[src/rtl/booth_final_adder.sv]
// booth_final_adder
// Two-stage carry-propagate adder that resolves the redundant carry/sum pair
// from the Booth multiplier's 4:2 compressor tree into the final product.
// The 2*LENGTH-bit addition is split into a low half (stage 1) and a high
// half (stage 2). Both sides use a valid/ready handshake with full
// backpressure, and the adder sustains one result per cycle.
//
// Ports:
//   sys_clk    rising-edge clock
//   sys_rst    asynchronous active-high reset
//   in_valid   C/D/Co are valid this cycle
//   in_ready   stage 1 can accept this cycle
//   C          compressor carry vector (weight 2)
//   D          compressor sum vector (weight 1)
//   Co         compressor carry-out (weight 2, lands on bit 1)
//   out_valid  P/ovf are valid
//   out_ready  downstream accepts P this cycle
//   P          (2*C + D + 2*Co) mod 2^(2*LENGTH)
//   ovf        the full sum is >= 2^(2*LENGTH)
module booth_final_adder #(
  parameter int LENGTH = 32
) (
  input  logic                  sys_clk,
  input  logic                  sys_rst,
  input  logic                  in_valid,
  output logic                  in_ready,
  input  logic [2*LENGTH-1:0]   C,
  input  logic [2*LENGTH-1:0]   D,
  input  logic                  Co,
  output logic                  out_valid,
  input  logic                  out_ready,
  output logic [2*LENGTH-1:0]   P,
  output logic                  ovf
);

  localparam int W = 2 * LENGTH;

  // Half-width three-operand add, returning {carry, sum}.
  function automatic logic [LENGTH:0] add3(input logic [LENGTH-1:0] a,
                                           input logic [LENGTH-1:0] b,
                                           input logic [LENGTH-1:0] c);
    return {1'b0, a} + {1'b0, b} + {1'b0, c};
  endfunction

  // X = C << 1 split into halves; C's MSB falls off the 2L-bit word and is
  // carried separately so it can still contribute to ovf.
  logic [LENGTH-1:0] x_lo;
  logic [LENGTH-1:0] x_hi;
  logic [LENGTH-1:0] z_lo;
  logic [LENGTH:0]   sum_lo;
  logic [LENGTH:0]   sum_hi;

  logic              vld_p1;
  logic [LENGTH-1:0] lo_p1;
  logic              c1_p1;
  logic [LENGTH-1:0] xhi_p1;
  logic [LENGTH-1:0] yhi_p1;
  logic              msb_p1;

  logic adv_p1;
  logic adv_p2;
  logic accept;

  assign x_lo = {C[LENGTH-2:0], 1'b0};
  assign x_hi = C[W-2:LENGTH-1];
  assign z_lo = {{(LENGTH-2){1'b0}}, Co, 1'b0};

  // X[0] is always 0, so the low-half carry never exceeds 1.
  assign sum_lo = add3(x_lo, D[LENGTH-1:0], z_lo);
  assign sum_hi = add3(xhi_p1, yhi_p1, {{(LENGTH-1){1'b0}}, c1_p1});

  // Ready ripples backwards combinationally from out_ready; this is the only
  // input-to-output combinational path.
  assign adv_p2   = !out_valid || out_ready;
  assign adv_p1   = vld_p1 && adv_p2;
  assign in_ready = !vld_p1 || adv_p1;
  assign accept   = in_valid && in_ready;

  // ---- stage 1: low half + captured high-half operands ----
  always_ff @(posedge sys_clk or posedge sys_rst) begin
    if (sys_rst) begin
      vld_p1 <= 1'b0;
      lo_p1  <= '0;
      c1_p1  <= 1'b0;
      xhi_p1 <= '0;
      yhi_p1 <= '0;
      msb_p1 <= 1'b0;
    end else if (in_ready) begin
      // Stage 1 is either empty or draining this cycle: it takes whatever
      // arrives, or becomes a bubble.
      vld_p1 <= in_valid;
      if (accept) begin
        lo_p1  <= sum_lo[LENGTH-1:0];
        c1_p1  <= sum_lo[LENGTH];
        xhi_p1 <= x_hi;
        yhi_p1 <= D[W-1:LENGTH];
        msb_p1 <= C[W-1];
      end
    end
  end

  // ---- stage 2: high half, result register ----
  always_ff @(posedge sys_clk or posedge sys_rst) begin
    if (sys_rst) begin
      out_valid <= 1'b0;
      P         <= '0;
      ovf       <= 1'b0;
    end else if (adv_p2) begin
      out_valid <= vld_p1;
      if (adv_p1) begin
        P   <= {sum_hi[LENGTH-1:0], lo_p1};
        ovf <= msb_p1 || sum_hi[LENGTH];
      end
    end
  end

endmodule

[config.mk]
export PLATFORM = ihp-sg13g2
export DESIGN_NAME = booth_final_adder
export DESIGN_NICKNAME = d
export VERILOG_FILES = /design/src/rtl/booth_final_adder.sv
export SDC_FILE = /design/constraint.sdc
export NUM_CORES = 1
export LEC_CHECK = 0
export BUFFER_PORTS_ARGS = -buffer_cell sg13g2_buf_2
export CAP_MARGIN = 20
export CELL_PAD_IN_SITES_DETAIL_PLACEMENT = 1
export CELL_PAD_IN_SITES_GLOBAL_PLACEMENT = 1
export CORE_MARGIN = 25
export CORE_UTILIZATION = 45
export DETAILED_ROUTE_END_ITERATION = 8
export PLACE_DENSITY = 0.93
export SLEW_MARGIN = 10
export SYNTH_ARGS = -nofsm -noshare
export SYNTH_HDL_FRONTEND = slang
export SYNTH_SLANG_ARGS = --single-unit
[constraint.sdc]
create_clock -name sys_clk -period 3.7 [get_ports sys_clk]
set_clock_uncertainty 0.1 [all_clocks]
set_input_delay 0.185 -clock sys_clk [delete_from_list [all_inputs] [get_ports sys_clk]]
set_output_delay 0.185 -clock sys_clk [all_outputs]
set_load 0.01 [all_outputs]
# == Word level (Yosys, flattened, before mapping) ==
# Index checks and enable logic that the tools add are counted.
# word_totals
wordCells,22
inputBits,133
register_bits,165
output_inout_bits,67
# op_classes
add_sub_neg,4
n_reduce_logical,9
# op_table
cell,n
adder 32 x 32 -> 33 bit,2
adder 33 x 1 -> 33 bit,1
adder 33 x 2 -> 33 bit,1
AND reduction 2 bit,2
logical OR 1 bit,3
logical AND 1 bit,2
logical NOT 1 bit,2

# == Logic depth before layout (Yosys ltp) ==
# Gate-level depths: netlist (run 1).
# depth
word_depth,6
mapped_depth,16
depth_no_buf,13

# == Worst setup path after synthesis (run 1) ==
# OpenSTA, ideal clock, no wires.
# synth_timing
path_kind,reg2reg
start,register xhi_p1[8]
end,register ovf
t_required_ps,3466
stages_incl_launch_ff,16
period_less_slack_ps,2179
arrival_ps,1944
setup_time_ps,134
path_buffers,2
path_slack_ps,1521
path_cell_list,dfrbpq_1 -> xnor2_1 -> nor2_1 -> a221oi_1 -> and2_1 -> buf_2 -> a221oi_1 -> o21ai_1 -> a21o_1 -> buf_4 -> nand3_1 -> a21o_2 -> a221oi_1 -> nor2_1 -> a221oi_1 -> a221oi_1
# synth_via
elab_chain_cells,3
# synth_lines
element,line_no,source
start: declaration,56,logic [LENGTH-1:0] xhi_p1;
start signal: assignment,95,xhi_p1 <= x_hi;
adder 32 x 32 -> 33 bit,42,"return {1'b0, a} + {1'b0, b} + {1'b0, c};"
adder 33 x 1 -> 33 bit,42,
logical OR 1 bit,112,ovf <= msb_p1 || sum_hi[LENGTH];
end signal: assignment,112,
end: declaration,33,output logic ovf
# Every way passes these cells.
# A chain may end at the register's enable or synchronous reset.

# == Worst setup path in the final report (run 1) ==
# layout_timing
start,register xhi_p1[4]
end,register P[57]
# layout_via
elab_chain_cells,2
# layout_lines
element,line_no,source
adder 32 x 32 -> 33 bit,42,
adder 33 x 1 -> 33 bit,42,
end signal: assignment,111,"P <= {sum_hi[LENGTH-1:0], lo_p1};"
end: declaration,32,"output logic [2*LENGTH-1:0] P,"
# Every way passes these cells.

==> flow_summary.yaml, run 1 <==
logic_synthesis:
  netlist_area_um2: 18300
  ys_top_cells_by_area: "dfrbpq_1 (44%), mux2_1 (11%), xnor2_1 (7.9%)"
  ys_warn_count: 1
  ys_ff_latch: 165
  yosysTopAreaCellShare_pct: 44.3
  yosysSeqAreaShare_pct: 44.3
  avgSynthCellArea_um2: 16.5
  synthFlopType: "dfrbpq_1"
  ys_types: 31
  yosysTopAreaCell: "dfrbpq_1"
  postSynthCellCount: 1106
  synth.net_count: 1239
worst_setup_path:
  critPathArrivalTime_ns: 2.93
  end_kind: "register"
  max_stage_delay_ns: 0.30
  worstPathCellList: "xor2_1, nand2_1, nor4_1, nand3b_1, a221oi_1, o21ai_1, a21o_1, and2_1, a221oi_1, a21oi_1, a21oi_1, xnor2_1, o21ai_1"
  crit_fanout: 6
  worstSetupPathType: "register to register"
  critPathBufInv: 0
  cpLargestDelayFamily: "compound AO/OA/AOI/OAI gates"
  crit_path_start_kind: "register"
  required_ns: 3.83
  cp_slowest_cell: "nand3b_1"
floorplanning:
  initial_core_util_pct: 46.3
  io_pins: 200
  nWellTaps: 0
  dieWidth_um: 251
  rows: 52
  die_h_um: 251
  core-area_um2: 39400
  die_area_um2: 63200
drt:
  vias: 8833
  route.detailed.drc: 0
  wirelength_mm: 45.5
  viasPerCell: 6.30
  metal3RoutedLength_mm: 17.5
  ant_nets: 0
  dr_wl_metal4_mm: 1.55
  dr.pass1.iters: 5
  dr.first_iter.drc_count: 550
  wire_per_inst_um: 32.4
  drt-metal2-wl_mm: 26.4
sta:
  tightestPinTransition_ns: 0.354
  drv_fanout: 1
  final-hold-violation-count: 0
  fmax_ghz: 0.357
  period_minus_slack_ns: 2.80
  setup-tns-final_ns: 0
  slew_violations: 0
  setup_viol: 0
  relSlewSlack_pct: 85.9
  fin_crit_sh_pct: 75.7
  rsz0062_at_grt: "no"
clocking:
  path_clk_slew_ns: 0.03
  cts_buffer_depth: 3
  clk_latency_ns: 0.37
  cts_resized: 0
  cts_tree: "done"
  htree_levels: 5
  cts_root_buf: "buf_8"
  numCtsBuffers: 49
  cts.sinks: 165
global_routing:
  grt_start_max_net_pins: 17
  grt_pass1_vias: 9475
  antenna_found_initial: 0
  grt_usage_pct: 9.41
  grt_pass1_wl_mm: 68.5
  grt.overflow.total: 0
finish:
  instances_no_fill: 1403
  insertedDiodeCount: 0
  drive_gt1_share_pct: 18.1
  layout_common_cells: "buf_2 (199), dfrbpq_1 (165), nand2_1 (131)"
  fin_nets: 1533
  area_growth_pct: 23.0
  layout_commonest_cell: "buf_2"
status:
  status: "finished, violations left"
  violations: "fanout limit"
place:
  dp.cells: 1279
  dp_hpwl_mm: 32.9
  gp_congestion: 0.544
  port-buffer-count: 199
flow_run:
  drv_cap: 0
power_and_ir_drop:
  cellLeakagePower_nw: 1090
  powerDensity_nw_per_um2: 296
  irDropWorstVdd_v: 0.00437
hold_path:
  min_path_type: "input port to register"
[layout make-up]
cell class              instances  area, um2
fillers                      2548      17000
multi-input cells             826       9280
flip-flops and latches        165       8080
repair buffers                336       3430
clock buffers                  49       1500
inverters                      22        120
clock inverters                 5       27.2
[repair_timing]
action / 4_1_cts / 5_1_grt
hold buffers: 70 / 0
endpoints found under the hold margin: 69 / 0
setup buffers: 0 / 0
[cell usage after synthesis (all sizes together), types with 4 or more instances]
master,instances
a21o,22
a21oi,38
a221oi,18
a22oi,18
and2,21
and3,10
buf,93
dfrbpq,165
inv,22
mux2,109
nand2,132
nand2b,13
nand3,25
nand3b,6
nand4,7
nor2,58
nor2b,17
nor3,27
nor4,9
o21ai,125
or2,18
or3,7
or4,4
xnor2,99
xor2,41
[flip-flops by register name (all words and copies together), names as in the netlist, 32 cells and up]
register  cells
yhi_p1       32
xhi_p1       32
P            64
lo_p1        32
[final timing paths]
| path | start | end | slack, ns | depth (start not counted) |
|---|---|---|---|---|
| max | xhi_p1[4] | P[57] | 0.90 | 13 |
| min in group asynchronous | sys_rst | lo_p1[20] | 0.09 | 2 |
| max reg2reg | xhi_p1[4] | P[57] | 0.90 | 13 |
| min | C[30] | c1_p1 | 0.03 | 3 |
| min reg2reg | P[45] | P[45] | 0.18 | 2 |
| max in group asynchronous | sys_rst | xhi_p1[28] | 2.35 | 6 |
[tightest hold or removal path: cells and delay by family]
| family | cells | cell delay [ns] |
|---|---|---|
| buf+inv | 1 | 0.08 |
| compound gates | 2 | 0.17 |
[cell families (layout without fill, tap and decap cells)]
logic type             after synthesis  after routing  synth area share (%)
AND/OR/NAND/NOR                    356            356                  16.7
AO/OA/AOI/OAI                      221            221                  12.2
XOR/XNOR                           140            140                  11.1
buffers and inverters              115            412                  4.87
multiplexers                       109            109                  10.8
flip-flops                         165            165                  44.3
[through the flow]
step	area, um2	total power [mW]	util (%)	hold slack, ns	setup slack (ns)
2_1_floorplan	18300	4.14	-	0.162	0.401
3_3_place_gp	19800	4.59	50.1	0.170	1.04
3_5_place_dp	19800	4.67	50.1	0.175	0.945
4_1_cts	22400	6.61	56.9	0.00654	1.02
5_1_grt	22400	6.92	56.9	0.0327	0.608
6_report	22400	6.64	56.9	0.0333	0.898
[per-layer routing]
layer / track usage [%] / vias to the layer above / share of wire [%]
Metal1: - / 4486 / -
Metal5: 0 / - / 0
Metal3: 12.9 / 155 / 39
Metal2: 25.4 / 4192 / 58
Metal4: 0.675 / 0 / 3.4
[power by group]
| part | switching, mW | total [mW] | internal [mW] |
|---|---|---|---|
| Sequential | 0.253 | 3.28 | 3.02 |
| Combinational | 0.745 | 1.45 | 0.708 |
| Clock | 0.625 | 1.91 | 1.29 |
| Total | 1.62 | 6.64 | 5.02 |
Note: power is estimated with default switching activity, not from simulation.
==> run 2, diff against run 1 <==
==> constraint.sdc (replaced) <==
create_clock -name sys_clk -period 2.75 [get_ports sys_clk]
set_clock_uncertainty 0.1 [all_clocks]
set_input_delay 0.1375 -clock sys_clk [delete_from_list [all_inputs] [get_ports sys_clk]]
set_output_delay 0.1375 -clock sys_clk [all_outputs]
set_load 0.01 [all_outputs]
==> run 2 against run 1 <==
- the run still ends with fanout limit unresolved
- design area grew 2.0%
- critical path type is now input port to register
- via count grew 4.3%
- critical endpoint is now c1_p1
- routed wire length grew 5.8%
- first-iteration DRC count grew 1.5%
- register-to-register slack lost 0.78 ns
- highest routed layer unchanged
- die area is the same
==> flow_summary.yaml, run 2 (synthesis results as in run 1) <==
status:
  status: "finished, violations left"
  violations: "fanout limit"
place:
  dp.cells: 1281
  gp_congestion: 0.537
  port-buffer-count: 199
  dp_hpwl_mm: 33.1
sta:
  slew_violations: 0
  final-hold-violation-count: 0
  setup_viol: 0
  tightestPinTransition_ns: 0.367
  fin_crit_sh_pct: 96.0
  rsz0062_at_grt: "yes"
  period_minus_slack_ns: 2.64
  whs_ns: 0.0200
  relSlewSlack_pct: 85.4
  drv_fanout: 1
  fmax_ghz: 0.379
power_and_ir_drop:
  cellLeakagePower_nw: 1060
  power_frac_comb_pct: 22.6
  power_switching_mw: 2.25
  p_int_mw: 6.79
  pwr-share-clk_pct: 28.6
  switching_share_pct: 24.9
  powerDensity_nw_per_um2: 395
  irDropWorstVdd_v: 0.00969
  p_seq_share_pct: 48.8
finish:
  largest_reg_flops: 64
  drive_gt1_share_pct: 18.0
  insertedDiodeCount: 0
  layout_common_cells: "buf_2 (201), dfrbpq_1 (165), nand2_1 (131)"
  layout_commonest_cell: "buf_2"
  fin_util_pct: 58.1
  area_growth_pct: 25.4
  largest-register: "P"
  instances_no_fill: 1437
  fin_nets: 1567
hold_path:
  min_path_type: "input port to register"
clocking:
  clk_latency_ns: 0.38
  path_clk_slew_ns: 0.03
  cts_tree: "done"
  numCtsBuffers: 49
  cts_root_buf: "buf_8"
  cts_buffer_depth: 3
  cts.sinks: 165
  htree_levels: 5
global_routing:
  grt.overflow.total: 0
  antenna_found_initial: 0
  grt.metal4_usage_pct: 0.820
  metal2_usage_pct: 27.6
  grt_pass1_vias: 9636
  gr-max-usage-layer: "Metal2"
  use_metal3_pct: 13.3
  grt_start_max_net_pins: 17
  grt_usage_pct: 10.0
  grt_pass1_wl_mm: 72.5
worst_setup_path:
  critPathArrivalTime_ns: 2.78
  end_kind: "register"
  cp_slowest_cell: "dlygate4sd3_1"
  critPathBufInv: 4
  worstSetupPathType: "input port to register"
  required_ns: 2.89
  crit_fanout: 5
  cpLargestDelayFamily: "compound AO/OA/AOI/OAI gates"
  max_stage_delay_ns: 0.41
  cpMostUsedCell: "o21ai_1"
  worstPathCellList: "dlygate4sd3_1, buf_2, a22oi_1, a21o_1, a221oi_1, o21ai_1, nand3_1, nand3_1, o21ai_1, buf_2, a21o_2, and4_1, a221oi_1, dlygate4sd3_1, o21ai_1"
  crit_path_start_kind: "input port"
floorplanning:
  nWellTaps: 0
  dieWidth_um: 251
  initial_core_util_pct: 46.3
  rows: 52
  core-area_um2: 39400
  die_h_um: 251
  io_pins: 200
  die_area_um2: 63200
drt:
  wire_per_inst_um: 33.5
  vias: 9209
  drt-metal2-wl_mm: 27.9
  metal3RoutedLength_mm: 18.1
  dr.first_iter.drc_count: 558
  route.detailed.drc: 0
  dr_wl_metal4_mm: 2.19
  dr.pass1.iters: 4
  viasPerCell: 6.41
  wirelength_mm: 48.1
  ant_nets: 0
flow_run:
  drv_cap: 0
-- run 2: cell count changes in the layout (fill, tap and decap cells not counted), sizes merged --
cell,change
dlygate4sd3,+21
buf,+13
-- run 2: final timing paths --
| path | cells past startpoint | from | endpoint | slack (ns) |
|---|---|---|---|---|
| max | 15 | D[2] | c1_p1 | 0.11 |
| min | 4 | C[11] | lo_p1[12] | 0.02 |
| max reg2reg | 14 | yhi_p1[7] | ovf | 0.12 |
| min reg2reg | 2 | P[54] | P[54] | 0.18 |
| max in group asynchronous | 5 | sys_rst | P[56] | 1.82 |
| min in group asynchronous | 3 | sys_rst | P[17] | 0.06 |
-- run 2: repair_timing --
item                                   CTS  global route
setup endpoints to repair                0             8
gates resized for setup                  0             1
endpoints found under the hold margin   80             0
setup buffers                            0            11
hold buffers                            91             0
-- run 2: worst min-delay path, cell delays in order --
cell,delay [ns]
buf_2,0.06
xnor2_1,0.09
xnor2_1,0.11
o21ai_1,0.06
-- run 2: routing by layer --
layer | vias up | part of all wire, %
Metal2 | 4404 | 58
Metal1 | 4571 | -
Metal3 | 234 | 38
Metal4 | 0 | 4.6
Metal5 | - | 0
-- run 2: per-stage QoR --
step	setup TNS, ns	setup slack (ns)	total power [mW]	instance area (um2)
finish	0	0.109	9.04	22900
floorplan	0	0.571	5.55	18300
global route	-0.207	-0.0867	9.42	22900
global placement	0	0.276	6.18	19800
detailed placement	0	0.102	6.28	19800
CTS	0	0.131	8.95	22800
-- run 2: power by group through the flow --
stage / Combinational (mW) / Clock, mW / Sequential (mW)
2_1_floorplan: 1.19 / 0 / 4.36
3_3_place_gp: 1.79 / 0 / 4.38
3_5_place_dp: 1.88 / 0 / 4.41
4_1_cts: 1.99 / 2.56 / 4.40
5_1_grt: 2.24 / 2.71 / 4.48
6_report: 2.04 / 2.58 / 4.41
-- run 2: cell type report --
class	instances	area [um2]
Timing Repair Buffer	370	3880
Clock buffer	49	1500
Fill cell	2556	16500
Inverter	22	122
Clock inverter	5	27.2
Multi-Input combinational cell	826	9280
Sequential cell	165	8080
==> run 3, diff against run 2 <==
--- a/config.mk
+++ b/config.mk
@@ -5,12 +5,13 @@
 export SDC_FILE = /design/constraint.sdc
 export NUM_CORES = 1
 export LEC_CHECK = 0
+export ABC_AREA = 1
 export BUFFER_PORTS_ARGS = -buffer_cell sg13g2_buf_2
 export CAP_MARGIN = 20
 export CELL_PAD_IN_SITES_DETAIL_PLACEMENT = 1
 export CELL_PAD_IN_SITES_GLOBAL_PLACEMENT = 1
 export CORE_MARGIN = 25
-export CORE_UTILIZATION = 45
+export CORE_UTILIZATION = 44
 export DETAILED_ROUTE_END_ITERATION = 8
 export PLACE_DENSITY = 0.93
 export SLEW_MARGIN = 10
==> run 3 against run 2 <==
- the flow still finishes with violations (fanout limit)
- fmax about the same
- register-to-register slack about the same
- power up 1.6%
- critical endpoint is now P[63]
- largest cell class is now sequential cells
- highest routed layer is now Metal5
==> flow_summary.yaml, run 3 <==
finish:
  insertedDiodeCount: 0
  area_growth_pct: 29.1
  fin_nets: 1545
  fin_util_pct: 57.8
  ff_latch_area_um2: 8090
  largest-register: "P"
  layout_common_cells: "buf_2 (200), dfrbpq_1 (162), nor2_1 (132)"
  multiInputGateArea_um2: 7970
  largest_reg_flops: 64
  drive_gt1_share_pct: 24.0
  n_fill_cell: 2469
  layout_commonest_cell: "buf_2"
worst_setup_path:
  cp_slowest_cell: "dfrbpq_2"
  rr_endpoint: "P[63]"
  end_kind: "register"
  required_ns: 2.90
  crit_fanout: 3
  r2r_slack_ns: 0.11
  reg2reg_from: "yhi_p1[0]"
  max_stage_delay_ns: 0.20
  cpMostUsedCell: "nand2_2"
  critPathArrivalTime_ns: 2.79
  reg2regPathDepth: 33
  crit_path_start_kind: "register"
  worstSetupPathType: "register to register"
clocking:
  path_clk_slew_ns: 0.03
  cts_buffer_depth: 3
  clk_latency_ns: 0.38
  numCtsBuffers: 49
  htree_levels: 5
  cts_root_buf: "buf_8"
  cts.sinks: 165
  cts_tree: "done"
status:
  status: "finished, violations left"
  violations: "fanout limit"
logic_synthesis:
  avgSynthCellArea_um2: 16.3
  netlist_area_um2: 16800
  yosysTopAreaCell: "dfrbpq_1"
  postSynthCellCount: 1031
  synth_common_cells: "dfrbpq_1 (165), nor2_1 (133), nand2_1 (117)"
  yosysTopAreaCellShare_pct: 48.2
  yosysSeqAreaShare_pct: 48.2
  ys_top_cells_by_area: "dfrbpq_1 (48%), mux2_1 (9.6%), nor2_1 (5.8%)"
  ys_types: 30
  ys_ff_latch: 165
  ys_warn_count: 1
  synthFlopType: "dfrbpq_1"
  yosysMostFrequentCell: "dfrbpq_1"
  synth.net_count: 1164
drt:
  dr.pass1.iters: 4
  dr_wl_metal4_mm: 1.91
  wire_per_inst_um: 31.7
  vias: 8432
  drt-metal2-wl_mm: 25.6
  viasPerCell: 5.96
  ant_nets: 0
  wirelength_mm: 44.8
  metal3RoutedLength_mm: 17.3
  dr.first_iter.drc_count: 495
  route.detailed.drc: 0
floorplanning:
  nWellTaps: 0
  die_area_um2: 60200
  core-area_um2: 37500
  dieWidth_um: 245
  initial_core_util_pct: 44.8
  rows: 51
  die_h_um: 245
  io_pins: 200
global_routing:
  grt_pass1_wl_mm: 66.7
  grt_usage_pct: 9.55
  grt_pass1_vias: 8886
  grt.overflow.total: 0
  antenna_found_initial: 0
  grt_start_max_net_pins: 17
hold_path:
  min_path_type: "input port to register"
  min-delay-start: "C[30]"
  hold_path_end: "c1_p1"
  min_path_cells: 5
sta:
  setup_ws_ns: 0.108
  fin_crit_sh_pct: 96.1
  final-hold-violation-count: 0
  period_minus_slack_ns: 2.64
  rsz0062_at_grt: "yes"
  slew_violations: 0
  setup-tns-final_ns: 0
  tightestPinTransition_ns: 0.451
  drv_fanout: 1
  relSlewSlack_pct: 82.0
  setup_viol: 0
  fmax_ghz: 0.378
place:
  port-buffer-count: 199
  place_ws_ns: 0.144
  gp_congestion: 0.541
  dp_hpwl_mm: 31.1
flow_run:
  drv_cap: 0
power_and_ir_drop:
  irDropWorstVdd_v: 0.00790
  cellLeakagePower_nw: 998
  powerDensity_nw_per_um2: 424
==> run 3: repair_timing <==
item                       CTS  global route
setup endpoints to repair    1             8
pin swaps                    1             4
hold endpoints to repair    70             0
hold buffers                69             0
setup buffers                1            23
resized for setup            0             8
==> run 3: critical path: cells and delay by family (launching register included) <==
kind	cells	cell delay [ns]
and+or+nand+nor	32	2.09
AOI/OAI and AO/OA	1	0.16
DFF	1	0.20
==> run 3: power breakdown <==
part | total, mW | switching [mW] | internal, mW
Combinational | 2.15 | 1.16 | 0.993
Sequential | 4.47 | 0.333 | 4.13
Clock | 2.57 | 0.841 | 1.73
Total | 9.19 | 2.33 | 6.86
==> run 3: routing by layer <==
layer | vias to the layer above | global-route usage [%] | part of all wire [%]
Metal5 | - | 0 | 0.040
Metal4 | 3 | 0.800 | 4.3
Metal3 | 191 | 13.2 | 39
Metal2 | 4023 | 25.6 | 57
Metal1 | 4215 | - | -
==> run 3: final cells by class <==
class	count	share of cell area, %
repair buffers	356	16.5
clock inverters	5	0.126
flip-flops and latches	165	37.3
multi-input cells	749	36.8
clock buffers	49	6.94
inverters	91	2.38
==> run 3: how the worst max path moves through the flow <==
stage,from,cells after the start,endpoint
detailed placement,yhi_p1[0],33,P[62]
finish,yhi_p1[0],33,P[63]
floorplan,D[2],33,lo_p1[30]
global route,yhi_p1[0],33,P[63]
global placement,c1_p1,32,P[63]
CTS,yhi_p1[0],33,P[60]
==> run 3: per-stage QoR <==
stage	cells	power (mW)	hold slack [ns]	instance area, um2
global placement	1268	6.33	0.180	18800
CTS	1392	9.09	0.0236	21500
floorplan	1031	5.58	0.152	16800
global route	1415	9.58	0.0546	21700
finish	1415	9.19	0.0393	21700
detailed placement	1268	6.43	0.186	18800
==> run 3: kinds of logic after synthesis <==
logic type	synth area share, %
and+or+nand+nor	21.0
DFF	48.2
muxes	9.62
xor gates and xnor gates	9.69
AOI/OAI and AO/OA	7.09
buffers and inverters	4.49
